--- src/rtl/button_debounce_pkg.sv ---
// Shared types and default timing for the push-button debouncer.
// Default periods assume a 100 MHz clock (10 ms settle, 1 s long press).
package button_pkg;

   localparam int DEF_STABLE_CYCLES = 1_000_000;
   localparam int DEF_HOLD_CYCLES   = 100_000_000;

   typedef enum logic [1:0] {
      RELEASED    = 2'd0,
      PRESS_CHK   = 2'd1,
      PRESSED     = 2'd2,
      RELEASE_CHK = 2'd3
   } btn_state_t;

   typedef struct packed {
      logic level;
      logic press;
      logic rel;
   } btn_out_t;

   // The button counts as accepted-pressed until a release has been confirmed.
   function automatic logic is_held(input btn_state_t s);
      return (s == PRESSED) || (s == RELEASE_CHK);
   endfunction

endpackage

--- src/rtl/button_debounce_sync_2ff.sv ---
// Two-flop synchroniser for a single asynchronous pad input; resets to 0.
module sync_2ff (
   input  logic clk,
   input  logic rst_n,
   input  logic d,
   output logic q
);

   logic meta_q;

   // NOTE: sequential state uses non-blocking assignments so every flop samples pre-edge values.
   always_ff @(posedge clk or negedge rst_n) begin
      if (!rst_n) begin
         meta_q <= 1'b0;
         q      <= 1'b0;
      end else begin
         meta_q <= d;
         q      <= meta_q;
      end
   end

endmodule

--- src/rtl/button_debounce.sv ---
// Push-button front end: synchronise, debounce, emit level and press/release strobes.
// Optional long-press strobe is built when BUTTON_DEBOUNCE_LONG_PRESS_EN is defined.
module button_debounce
   import button_pkg::*;
#(
   parameter int STABLE_CYCLES = DEF_STABLE_CYCLES,
   parameter int HOLD_CYCLES   = DEF_HOLD_CYCLES
) (
   input  logic clk,
   input  logic rst_n,
   input  logic button_raw,
   output logic button_level,
   output logic press_pulse,
   output logic release_pulse,
   output logic long_press
);

   localparam int               CNT_W   = $clog2(STABLE_CYCLES);
   localparam logic [CNT_W-1:0] CNT_MAX = CNT_W'(STABLE_CYCLES - 1);

   logic             sync_q;
   btn_state_t       state_q, state_d;
   logic [CNT_W-1:0] cnt_q, cnt_d;
   btn_out_t         out_q, out_d;

   sync_2ff u_sync (
      .clk   (clk),
      .rst_n (rst_n),
      .d     (button_raw),
      .q     (sync_q)
   );

   always_ff @(posedge clk or negedge rst_n) begin
      if (!rst_n) begin
         state_q <= RELEASED;
         cnt_q   <= '0;
         out_q   <= '0;
      end else begin
         state_q <= state_d;
         cnt_q   <= cnt_d;
         out_q   <= out_d;
      end
   end

   // The counter only runs in the check states and tops out at CNT_MAX, so it never wraps.
   always_comb begin
      // NOTE: defaults first so every path assigns every signal and no latch is inferred.
      state_d = state_q;
      cnt_d   = cnt_q;
      unique case (state_q)
         RELEASED: begin
            if (sync_q) begin
               state_d = PRESS_CHK;
               cnt_d   = '0;
            end
         end
         PRESS_CHK: begin
            if (!sync_q) begin
               state_d = RELEASED;
               cnt_d   = '0;
            end else if (cnt_q == CNT_MAX) begin
               state_d = PRESSED;
               cnt_d   = '0;
            end else begin
               cnt_d = cnt_q + 1'b1;
            end
         end
         PRESSED: begin
            if (!sync_q) begin
               state_d = RELEASE_CHK;
               cnt_d   = '0;
            end
         end
         RELEASE_CHK: begin
            if (sync_q) begin
               state_d = PRESSED;
               cnt_d   = '0;
            end else if (cnt_q == CNT_MAX) begin
               state_d = RELEASED;
               cnt_d   = '0;
            end else begin
               cnt_d = cnt_q + 1'b1;
            end
         end
         default: begin
            state_d = RELEASED;
            cnt_d   = '0;
         end
      endcase
   end

   // Outputs are decoded from the upcoming transition and registered, so strobes last one cycle.
   always_comb begin
      out_d       = '0;
      out_d.level = is_held(state_d);
      out_d.press = (state_q == PRESS_CHK)   && (state_d == PRESSED);
      out_d.rel   = (state_q == RELEASE_CHK) && (state_d == RELEASED);
   end

   assign button_level  = out_q.level;
   assign press_pulse   = out_q.press;
   assign release_pulse = out_q.rel;

`ifdef BUTTON_DEBOUNCE_LONG_PRESS_EN
   localparam int               HOLD_W   = $clog2(HOLD_CYCLES + 1);
   localparam logic [HOLD_W-1:0] HOLD_MAX = HOLD_W'(HOLD_CYCLES);

   logic [HOLD_W-1:0] hold_q, hold_d;
   logic              long_q, long_d;

   always_ff @(posedge clk or negedge rst_n) begin
      if (!rst_n) begin
         hold_q <= '0;
         long_q <= 1'b0;
      end else begin
         hold_q <= hold_d;
         long_q <= long_d;
      end
   end

   // Only a confirmed press restarts the count; a release bounce back into PRESSED keeps it.
   always_comb begin
      hold_d = hold_q;
      long_d = 1'b0;
      if ((state_q == PRESS_CHK) && (state_d == PRESSED)) begin
         hold_d = '0;
      end else if (is_held(state_q) && (hold_q != HOLD_MAX)) begin
         hold_d = hold_q + 1'b1;
         long_d = (hold_d == HOLD_MAX);
      end
   end

   assign long_press = long_q;
`else
   logic unused_hold_cfg;

   assign unused_hold_cfg = ^HOLD_CYCLES;
   assign long_press      = 1'b0;
`endif

endmodule

--- config.mk ---
export PLATFORM = ihp-sg13g2
export DESIGN_NAME = button_debounce
export DESIGN_NICKNAME = d
export VERILOG_FILES = /design/src/rtl/button_debounce_pkg.sv /design/src/rtl/button_debounce_sync_2ff.sv /design/src/rtl/button_debounce.sv
export SDC_FILE = /design/constraint.sdc
export NUM_CORES = 1
export LEC_CHECK = 0
export BUFFER_PORTS_ARGS = -buffer_cell sg13g2_buf_2
export CAP_MARGIN = 20
export CORE_MARGIN = 22
export CORE_UTILIZATION = 60
export CTS_CLUSTER_DIAMETER = 150
export DETAILED_ROUTE_END_ITERATION = 10
export HOLD_SLACK_MARGIN = 0.03
export PLACE_DENSITY_LB_ADDON = 0.3
export SYNTH_ARGS = -nofsm -noshare
export SYNTH_HDL_FRONTEND = slang
export SYNTH_SLANG_ARGS = --single-unit
--- constraint.sdc ---
create_clock -name clk -period 2.26 [get_ports clk]
set_input_delay 0.678 -clock clk [delete_from_list [all_inputs] [get_ports clk]]
set_output_delay 0.678 -clock clk [all_outputs]
set_load 0.05 [all_outputs]
Word level (Yosys, flattened, before mapping)
Cells that the tools add are included.
W data, S select, Z words.
{"block": "op_classes", "muxes": 13, "n_reduce_logical": 6, "n_addsub": 1, "eq_ne": 8}
{"cell": "$mux W20", "n": 5}
{"cell": "$pmux W20 S4", "n": 1}
{"cell": "$add A20 B1 Y20 const B", "n": 1}
{"cell": "$eq A20 B20 Y1 const B", "n": 1}
{"cell": "$mux W2", "n": 6}
{"cell": "$eq A2 B2 Y1 const B", "n": 4}
{"cell": "$pmux W2 S4", "n": 1}
{"cell": "$logic_not A2 Y1", "n": 2}
{"cell": "$eq A2 B1 Y1 const B", "n": 1}
{"cell": "$logic_and A1 B1 Y1", "n": 2}
{"cell": "$ne A2 B1 Y1 const B", "n": 1}
{"cell": "$ne A2 B2 Y1 const B", "n": 1}
{"cell": "$reduce_and A2 Y1", "n": 1}
{"cell": "$logic_or A1 B1 Y1", "n": 1}
{"block": "word_totals", "inputBits": 3, "ff_bits": 27}

Longest topological paths before layout
Gate-level depths: netlist of run 1.
{"block": "depth", "word_depth": 6, "depth_mapped": 6}

Hierarchy
A second synthesis of run 1 with hierarchy kept.
{"block": "unflattened", "hier_cells": 168, "hier_area_um2": 2565.5}
{"module": "button_debounce", "seq_area_each_um2": 1175.7, "area_per_inst_um2": 2467.5, "n_inst": 1, "cells_each": 166}
{"module": "sync_2ff", "seq_area_each_um2": 98.0, "area_per_inst_um2": 98.0, "n_inst": 1, "cells_each": 2}

Worst setup path before layout of run 1
OpenSTA, ideal clock, no wires.
{"block": "synth_timing", "path_kind": "register -> register", "from": "reg button_level (netlist name)", "to": "reg cnt_q[8]", "path_stages_with_launch": 6, "t_required_ns": 2.141, "slack_ns": 1.032, "arrival_ns": 1.109, "path_cell_list": "dfrbpq_1 > xnor2_1 > nand2b_1 > buf_1 > o21ai_1 > a21o_1"}
{"item": "to (signal assigned)", "line_no": "button_debounce.sv:40", "source": "cnt_q <= cnt_d;"}
{"item": "to (decl)", "line_no": "button_debounce.sv:23", "source": "logic [CNT_W-1:0] cnt_q, cnt_d;"}

Worst setup path after layout of run 1
{"block": "layout_timing", "from": "reg cnt_q[0]", "to": "reg cnt_q[17]"}
{"block": "layout_via", "elab_chain_cells": 4, "elab_cells_between_ends": 6}
{"item": "$add A20 B1 Y20 or $eq A20 B20 Y1 (tied branches)"}
{"item": "$mux W20 (*)", "line_no": "button_debounce.sv:61, button_debounce.sv:78"}
{"item": "$mux W20 (on tied branches)", "line_no": "button_debounce.sv:75, button_debounce.sv:58"}
{"item": "$pmux W20 S4 (*)", "line_no": "button_debounce.sv:50", "source": "unique case (state_q)"}
Every way passes the cells marked *; elsewhere a longest branch is shown, timed or not.
A chain may end at the register's enable or synchronous reset.

==> results of run 1 <==
-- metrics by stage --
| stage | cells | setup slack [ns] |
|---|---|---|
| 2_1_floorplan | 134 | 1.03 |
| 3_3_place_gp | 143 | 0.842 |
| 3_5_place_dp | 143 | 0.708 |
| 4_1_cts | 150 | 0.674 |
| 5_1_grt | 150 | 0.577 |
| 6_report | 150 | 0.669 |
-- synthesized netlist by cell type --
library cell / number / share of area
dfrbpq_1: 26 / 0.54
o21ai_1: 12 / 0.047
nor2_1: 11 / 0.034
nand3_1: 9 / 0.035
nand2_1: 8 / 0.025
nand4_1: 8 / 0.037
inv_1: 7 / 0.016
xor2_1: 6 / 0.037
a21o_1: 5 / 0.027
a21oi_1: 5 / 0.019
xnor2_1: 5 / 0.031
nor3_1: 4 / 0.016
nor4_1: 4 / 0.019
and2_1: 3 / 0.012
buf_1: 3 / 0.0093
nor2b_1: 3 / 0.012
and3_1: 2 / 0.011
nand2b_1: 2 / 0.0078
nor3_2: 2 / 0.014
or2_1: 2 / 0.0078
buf_2: 1 / 0.0039
mux2_1: 1 / 0.0078
nand2_2: 1 / 0.0047
nand3b_1: 1 / 0.0054
nor4_2: 1 / 0.0093
or3_1: 1 / 0.0054
tielo: 1 / 0.0031
-- report_power, final --
| group | total, W | internal [W] | switching [W] |
|---|---|---|---|
| registers | 0.000622 | 0.000619 | 0.00000327 |
| clock network | 0.000142 | 0.0000473 | 0.0000949 |
| logic | 0.0000281 | 0.00000737 | 0.0000207 |
-- worst max-delay path, cell delays in order (launching register included) --
cell and delay [ns]:
dfrbpq_1 0.25, nand4_1 0.27, buf_1 0.19, nor4_2 0.32
nand4_1 0.22, xor2_1 0.15, nor2_1 0.08
-- flip-flops by register name (all words and copies together), names as in the netlist --
| signal | cells |
|---|---|
| cnt_q | 20 |
| button_level | 1 |
| press_pulse | 1 |
| release_pulse | 1 |
| state_q | 1 |
| u_sync.meta_q | 1 |
| u_sync.q | 1 |
-- layout make-up --
type | instances | area [sq um] | share of cell area
clock inverters | 2 | 10.9 | 0.00441
multi-input cells | 96 | 989 | 0.401
clock buffers | 5 | 45.4 | 0.0184
tie cells | 1 | 7.26 | 0.00294
inverters | 7 | 38.1 | 0.0154
repair buffers | 13 | 103 | 0.0419
flip-flops and latches | 26 | 1270 | 0.516
-- worst paths after layout --
check | from | to | slack, ns
hold reg to reg | u_sync.meta_q | u_sync.q | 0.23
setup / recovery | cnt_q[0] | cnt_q[17] | 0.67
min in group asynchronous | rst_n | cnt_q[8] | 0.70
max in group asynchronous | rst_n | cnt_q[10] | 1.25
hold / removal | u_sync.meta_q | u_sync.q | 0.23
setup reg to reg | cnt_q[0] | cnt_q[17] | 0.67
-- logic make-up after synthesis --
family | after synthesis | synth area share
muxes | 1 | 0.00776
DFF | 26 | 0.545
buffers and inverters | 11 | 0.0295
other | 1 | 0.00310
and+or+nand+nor | 62 | 0.254
AOI/OAI and AO/OA | 22 | 0.0931
xor gates and xnor gates | 11 | 0.0683
-- per-layer routing --
| metal | vias up | wire (um) | global-route usage |
|---|---|---|---|
| Metal5 | - | 0 | 0 |
| Metal4 | 0 | 181 | 0 |
| Metal3 | 45 | 1520 | 0.0721 |
| Metal2 | 460 | 1940 | 0.137 |
| Metal1 | 515 | - | - |
==> metrics.cfg, run 1 <==
[run_status]
status = complete, no violations

[setup_path]
endpoint_kind = flip-flop
cp_data_arrival_time_ns = 1.68
crit_type = flip-flop to flip-flop
critPathMaxFanout = 6
start_kind = flip-flop
critical_path_required_ns = 2.35
r2r_cells = 6

[cts]
postCtsHoldBufs = 0
cts_resized = 0
clkTransAtPathRegs_ns = 0.08
clk_latency_ns = 0.21
clock-sinks = 26
cts_buffers = 5
cts_tree = done
postCtsSetupRepairBufs = 0
htree_num_levels = 2
ctsLongestPathBuffers = 2
cts-root-buf = buf_2

[run]
cap_violations = 0

[synthesis]
synth_area_sq_um = 2340
syn_inst = 134
yosys.cell_types.count = 27
syn_nets = 137
avgSynthCellArea_sq_um = 17.5
synth_seq_area_share = 0.545
yosysWarnings = 1
ys_ff_latch = 26

[power_and_ir_drop]
pwr_density_cell_nw_per_um2 = 321
ir_worst_vdd_v = 0.00176
finalPower_w = 0.000792
leakagePower_nw = 89.7

[place]
place_congestion = 0.459
dp_hpwl_um = 2740
io_buffers = 5
placedInstanceArea_sq_um = 2410

[grt]
grt.overflow.total = 0
grt_max_degree = 9
first_global_vias = 997
antenna_found_initial = 0
grt_pass1_wl_um = 5960
grt.total_usage = 0.0501

[detailed_routing]
wl_per_cell_um = 24.3
drc = 0
vias_per_cell = 6.80
detail_route.iter0.violations = 69
ant_nets = 0
dr.pass1.iters = 4
num_vias = 1020
wl_um = 3640

[floorplan]
n_tap_cell = 0
fp.dieW_um = 106
start_util = 0.625
rows = 16
design.die.area_sq_um = 11300
die_h_um = 106
core_area_sq_um = 3740
io_pins = 7

[timing]
period_minus_slack_ns = 1.59
drv_fanout = 0
final_hold_viol_count = 0
timing.setup.tns_ns = 0
fin_crit_sh = 0.704
relSlewSlack = 0.857
rsz0062_at_grt = false
setup_violations = 0
drv_slew = 0
fmax_mhz = 628
clock_skew_ns = 0.00791
worst_pin_slew_ns = 0.359
whs_ns = 0.226

[cells_and_area]
fin_area_sq_um = 2470
nNetsFinal = 153
final_core_util = 0.659
mostFrequentLayoutCell = dfrbpq_1
fillers = 185
diodes = 0
final_cell_mix = 26 x dfrbpq_1, 12 x o21ai_1, 11 x nor2_1
area_growth_pct = 5.51
layout-drive-gt1-share = 0.0933

[worst_hold_path]
min_path_cells = 0
min_path_type = flip-flop to flip-flop

No activity file was read; power rests on OpenSTA's default activity.
==> run 2, diff against run 1 <==
--- a/config.mk
+++ b/config.mk
@@ -5,10 +5,11 @@
 export SDC_FILE = /design/constraint.sdc
 export NUM_CORES = 1
 export LEC_CHECK = 0
+export ABC_AREA = 1
 export BUFFER_PORTS_ARGS = -buffer_cell sg13g2_buf_2
 export CAP_MARGIN = 20
 export CORE_MARGIN = 22
-export CORE_UTILIZATION = 60
+export CORE_UTILIZATION = 59
 export CTS_CLUSTER_DIAMETER = 150
 export DETAILED_ROUTE_END_ITERATION = 10
 export HOLD_SLACK_MARGIN = 0.03
==> constraint.sdc (replaced) <==
create_clock -name clk -period 1.56 [get_ports clk]
set_input_delay 0.468 -clock clk [delete_from_list [all_inputs] [get_ports clk]]
set_output_delay 0.468 -clock clk [all_outputs]
set_load 0.05 [all_outputs]
==> run 2 against run 1 <==
- sequential power up 45%
- combinational power up 53%
- global-route usage up 0.076 points
- maximum frequency up 5.1%
- critical path depth up 5
- register-to-register slack worse by 0.62 ns
- area after synthesis up 2.0%
- utilization up 2.8 points
- critical path type unchanged
- critical endpoint is now cnt_q[19]
==> metrics.cfg, run 2 <==
[grt]
grt_max_degree = 9
antenna_found_initial = 0
first_global_vias = 1086
grt_pass1_wl_um = 6280
grt.total_usage = 0.0508
grt.overflow.total = 0

[floorplan]
die_h_um = 108
n_tap_cell = 0
io_pins = 7
design.die.area_sq_um = 11600
core_area_sq_um = 3830
fp.dieW_um = 108
start_util = 0.623
rows = 16

[cts]
postCtsHoldBufs = 0
clock-sinks = 26
clk_latency_ns = 0.21
cts_buffers = 5
ctsLongestPathBuffers = 2
cts_tree = done
clkTransAtPathRegs_ns = 0.07
cts-root-buf = buf_2
htree_num_levels = 2

[cells_and_area]
fillers = 175
final_cells = 180
layout-drive-gt1-share = 0.194
multi_input_area_sq_um = 974
nNetsFinal = 183
fin_area_sq_um = 2630
layout.area.seq_sq_um = 1280
largest_reg_flops = 20
top_register = cnt_q
area_growth_pct = 10.3
final_cell_mix = 23 x inv_1, 23 x dfrbpq_1, 19 x nand2_1
diodes = 0

[detailed_routing]
drc = 0
num_vias = 1143
wl_per_cell_um = 22.0
ant_nets = 0
detail_route.iter0.violations = 114
wl_um = 3960
dr.pass1.iters = 4
vias_per_cell = 6.35

[run]
cap_violations = 0

[place]
preCtsSetupSlack_ns = 0.0712
dp_hpwl_um = 2970
placed_cells = 167
placedInstanceArea_sq_um = 2500
place_congestion = 0.468
io_buffers = 5

[timing]
clock_skew_ns = 0.00627
relSlewSlack = 0.910
fin_crit_sh = 0.971
fmax_mhz = 660
layout_setup_ws_ns = 0.0459
setup_violations = 0
final_hold_viol_count = 0
rsz0062_at_grt = true
period_minus_slack_ns = 1.51
drv_fanout = 0
worst_pin_slew_ns = 0.225
timing.setup.tns_ns = 0
drv_slew = 0
whs_ns = 0.217

[synthesis]
syn_nets = 156
synth_seq_area_share = 0.534
avgSynthCellArea_sq_um = 15.6
yosys-top-cells-area = dfrbpq_1 53%, o21ai_1 6.1%, nand2_1 5.8%
synthFlopType = dfrbpq_1
synth.most_common_cell = dfrbpq_1
synth_area_sq_um = 2390
synth_top_cells_by_count = 26 x dfrbpq_1, 21 x inv_1, 19 x nand2_1
yosysTopAreaCell = dfrbpq_1
yosysWarnings = 1
syn_inst = 153
ys_ff_latch = 26
yosys.cell_types.count = 25
synth_top_area_frac = 0.534

[setup_path]
critical_path_required_ns = 1.66
cp_data_arrival_time_ns = 1.62
start_kind = flip-flop
crit_type = flip-flop to flip-flop
critPathMaxFanout = 3
endpoint_kind = flip-flop

[power_and_ir_drop]
ir_worst_vdd_v = 0.00344
leakagePower_nw = 88.0
pwr_density_cell_nw_per_um2 = 436

[worst_hold_path]
min_path_type = flip-flop to flip-flop

[run_status]
status = complete, no violations

-- run 2: cell count changes after synthesis, sizes merged, moves of 4 or more --
| cell | delta |
|---|---|
| xor2 | -6 |
| o21ai | +4 |
| a21o | -5 |
| a21oi | +8 |
| inv | +17 |
| nand2 | +13 |
-- run 2: cells by family (layout without fill, tap and decap cells) --
logic type | Yosys count | after routing | share of synthesized area
simple gates | 68 | 68 | 0.265
compound gates | 30 | 30 | 0.121
flops | 26 | 26 | 0.534
buf+inv | 26 | 53 | 0.0646
xor+xnor | 2 | 2 | 0.0122
other cells | 1 | 1 | 0.00304
-- run 2: path summary, 6_finish.rpt --
check / endpoint / from / slack, ns / cells past startpoint
max: cnt_q[19] / cnt_q[0] / 0.05 / 11
min reg2reg: u_sync.q / u_sync.meta_q / 0.22 / 0
min in group asynchronous: cnt_q[15] / rst_n / 0.47 / 1
max reg2reg: cnt_q[19] / cnt_q[0] / 0.05 / 11
max in group asynchronous: state_q[0] / rst_n / 0.80 / 2
min: u_sync.q / u_sync.meta_q / 0.22 / 0
-- run 2: power breakdown --
part           internal, W  total [W]  switching (W)
logic            0.0000107  0.0000429      0.0000322
clock network    0.0000683   0.000201       0.000133
registers         0.000899   0.000902     0.00000337
total             0.000978    0.00115       0.000169
-- run 2: layout make-up --
| class | instances | area share |
|---|---|---|
| Sequential cell | 26 | 0.486 |
| Multi-Input combinational cell | 100 | 0.370 |
| Timing Repair Buffer | 22 | 0.0648 |
| Inverter | 24 | 0.0545 |
| Clock buffer | 5 | 0.0172 |
| Clock inverter | 2 | 0.00414 |
| Tie cell | 1 | 0.00276 |
-- run 2: through the flow --
step            util  total power (W)
6_report       0.687          0.00115
5_1_grt        0.687          0.00118
3_5_place_dp   0.652         0.000960
3_3_place_gp   0.652         0.000958
2_1_floorplan      -         0.000941
4_1_cts        0.666          0.00115
-- run 2: timing repair --
action	4_1_cts	5_1_grt
gates resized for setup	0	8
setup buffers	0	6
endpoints found under the setup margin	0	11
-- run 2: critical path, stage by stage, from the launching register on --
cell and delay, ns:
dfrbpq_2 0.21, nand2_2 0.06, nor3_2 0.12, nand4_1 0.18
nor3_2 0.14, nand4_1 0.14, buf_2 0.12, nor3_2 0.14
buf_1 0.12, nand4_1 0.09, nand2_1 0.06, nor2_2 0.03
-- run 2: per-layer routing --
metal   vias up  global-route usage  routed length [um]
Metal5        -                   0                   0
Metal1      582                   -                   -
Metal3       40              0.0715                1650
Metal4        0                   0                 147
Metal2      521               0.141                2170
==> run 3, diff against run 2 <==
--- a/config.mk
+++ b/config.mk
@@ -8,8 +8,10 @@
 export ABC_AREA = 1
 export BUFFER_PORTS_ARGS = -buffer_cell sg13g2_buf_2
 export CAP_MARGIN = 20
+export CELL_PAD_IN_SITES_DETAIL_PLACEMENT = 1
+export CELL_PAD_IN_SITES_GLOBAL_PLACEMENT = 2
 export CORE_MARGIN = 22
-export CORE_UTILIZATION = 59
+export CORE_UTILIZATION = 39
 export CTS_CLUSTER_DIAMETER = 150
 export DETAILED_ROUTE_END_ITERATION = 10
 export HOLD_SLACK_MARGIN = 0.03
==> run 3 against run 2 <==
- utilization fell by 23 points
- global-route usage fell by 0.66 points
- clock power rose by 32%
- clock-buffer cell count did not move
- routed wire length rose by 13%
- flip-flop and latch count did not move
- first-iteration DRC count fell by 45%
- maximum frequency rose by 1.3%
==> metrics.cfg, run 3 (synthesis gave the netlist of run 2 again) <==
[timing]
drv_slew = 0
fmax_mhz = 669
clock_skew_ns = 0.00736
final_hold_viol_count = 0
period_minus_slack_ns = 1.49
setup_violations = 0
relSlewSlack = 0.900
drv_fanout = 0
layout_setup_ws_ns = 0.0655
rsz0062_at_grt = true
whs_ns = 0.200
fin_crit_sh = 0.958
worst_pin_slew_ns = 0.250

[worst_hold_path]
min_path_type = flip-flop to flip-flop
hp-start = u_sync.meta_q
min_path_cells = 0
hold_path_end = u_sync.q

[floorplan]
n_tap_cell = 0
core_area_sq_um = 5880
design.die.area_sq_um = 14900
die_h_um = 122
io_pins = 7
rows = 20
start_util = 0.406
fp.dieW_um = 122

[cells_and_area]
nNetsFinal = 190
diodes = 0
mostFrequentLayoutCell = dfrbpq_1
layout.area.seq_sq_um = 1280
fillers = 422
area_growth_pct = 13.4
multi_input_area_sq_um = 960
layout-drive-gt1-share = 0.176
top_register = cnt_q
fin_area_sq_um = 2710
final_cell_mix = 24 x dfrbpq_1, 23 x inv_1, 22 x buf_1
final_cells = 187
largest_reg_flops = 20

[power_and_ir_drop]
ir_worst_vdd_v = 0.00223
finalPower_w = 0.00122
leakagePower_nw = 188
pwr_density_cell_nw_per_um2 = 450
intPower_w = 0.00104
power.switching_w = 0.000180
switching_share = 0.147
sequentialPowerShare = 0.745
clkPwrFrac = 0.218
comb_power_share = 0.037

[setup_path]
cp_data_arrival_time_ns = 1.58
cpPeakStageDelay_ns = 0.20
r2r_end = cnt_q[17]
crit_slowest_cell = dfrbpq_2
crit_type = flip-flop to flip-flop
endpoint_kind = flip-flop
cp_top_family = simple AND/OR/NAND/NOR gates
cp_num_buf_inv = 1
r2r_cells = 11
critical_path_depth = 11
start_kind = flip-flop
critical_path_required_ns = 1.65
worstPathCellList = nand2_2 -> nor3_2 -> nand4_1 -> nor3_2 -> nand4_1 -> buf_1 -> nor3_2 -> nand2_2 -> nor2b_2 -> nor2_2 -> nor2_2
crit_path_frequent_cell = nor3_2
critPathMaxFanout = 3
reg2reg_setup_slack_ns = 0.07
rr_startpoint = cnt_q[0]

[cts]
htree_num_levels = 2
ctsLongestPathBuffers = 2
postCtsHoldBufs = 0
cts_tree = done
clock-sinks = 26
cts_buffers = 5
clkTransAtPathRegs_ns = 0.05
clk_latency_ns = 0.20
cts-root-buf = buf_4

[grt]
grt.overflow.total = 0
antenna_found_initial = 0
grt_pass1_wl_um = 7010
first_global_vias = 1154
grt_max_degree = 9
grt.total_usage = 0.0442

[detailed_routing]
num_vias = 1140
detail_route.iter0.violations = 63
drc = 0
ant_nets = 0
dr.pass1.iters = 4
vias_per_cell = 6.10
wl_per_cell_um = 24.0
wl_um = 4480

[run]
cap_violations = 0

[place]
dp_hpwl_um = 3330
preCtsSetupSlack_ns = 0.0284
place_congestion = 0.470
placedInstanceArea_sq_um = 2510
io_buffers = 5
placed_cells = 169

[run_status]
status = complete, no violations

==> run 3: cell count changes in the layout (fill, tap and decap cells not counted) <==
cell      delta
buf_1        +6
buf_2        -5
buf_4        +5
buf_8        +1
dfrbpq_1     +1
dfrbpq_2     -1
inv_2        +1
inv_4        -1
nor2_1       +1
nor2_2       -1
nor4_1       +1
nor4_2       -1
==> run 3: power groups by stage <==
| stage | Combinational, W | Sequential, W | Clock (W) |
|---|---|---|---|
| detailed placement | 0.0000422 | 0.000920 | 0 |
| finish | 0.0000446 | 0.000908 | 0.000265 |
| floorplan | 0.0000211 | 0.000920 | 0 |
| global route | 0.0000499 | 0.000906 | 0.000306 |
| CTS | 0.0000430 | 0.000906 | 0.000279 |
| global placement | 0.0000405 | 0.000919 | 0 |
==> run 3: final cells by class <==
cell class              instances  share of cell area
tie cells                       1             0.00268
inverters                      24              0.0516
clock buffers                   5              0.0268
clock inverters                 2             0.00402
repair buffers                 29              0.0879
flip-flops and latches         26               0.472
multi-input cells             100               0.355
==> run 3: repair_timing <==
action / 4_1_cts / 5_1_grt
resized for setup: 0 / 7
endpoints found under the setup margin: 0 / 6
setup buffers: 0 / 11
==> run 3: worst max path at each step <==
| stage | from | end |
|---|---|---|
| after floorplan | cnt_q[0] | cnt_q[17] |
| after global placement | cnt_q[0] | cnt_q[17] |
| after detailed placement | cnt_q[0] | cnt_q[18] |
| after CTS | cnt_q[0] | cnt_q[18] |
| after global routing | cnt_q[0] | cnt_q[18] |
| final | cnt_q[0] | cnt_q[17] |
==> run 3: stage by stage <==
step | util | TNS (ns)
2_1_floorplan | - | 0
3_3_place_gp | 0.427 | 0
3_5_place_dp | 0.427 | 0
4_1_cts | 0.441 | 0
5_1_grt | 0.460 | -0.483
6_report | 0.460 | 0
==> run 3: metal layers <==
| layer | global-route usage | routed length [um] | up-vias |
|---|---|---|---|
| Metal2 | 0.115 | 2480 | 530 |
| Metal5 | 0 | 0 | - |
| Metal1 | - | - | 593 |
| Metal3 | 0.0680 | 1910 | 17 |
| Metal4 | 0 | 94 | 0 |
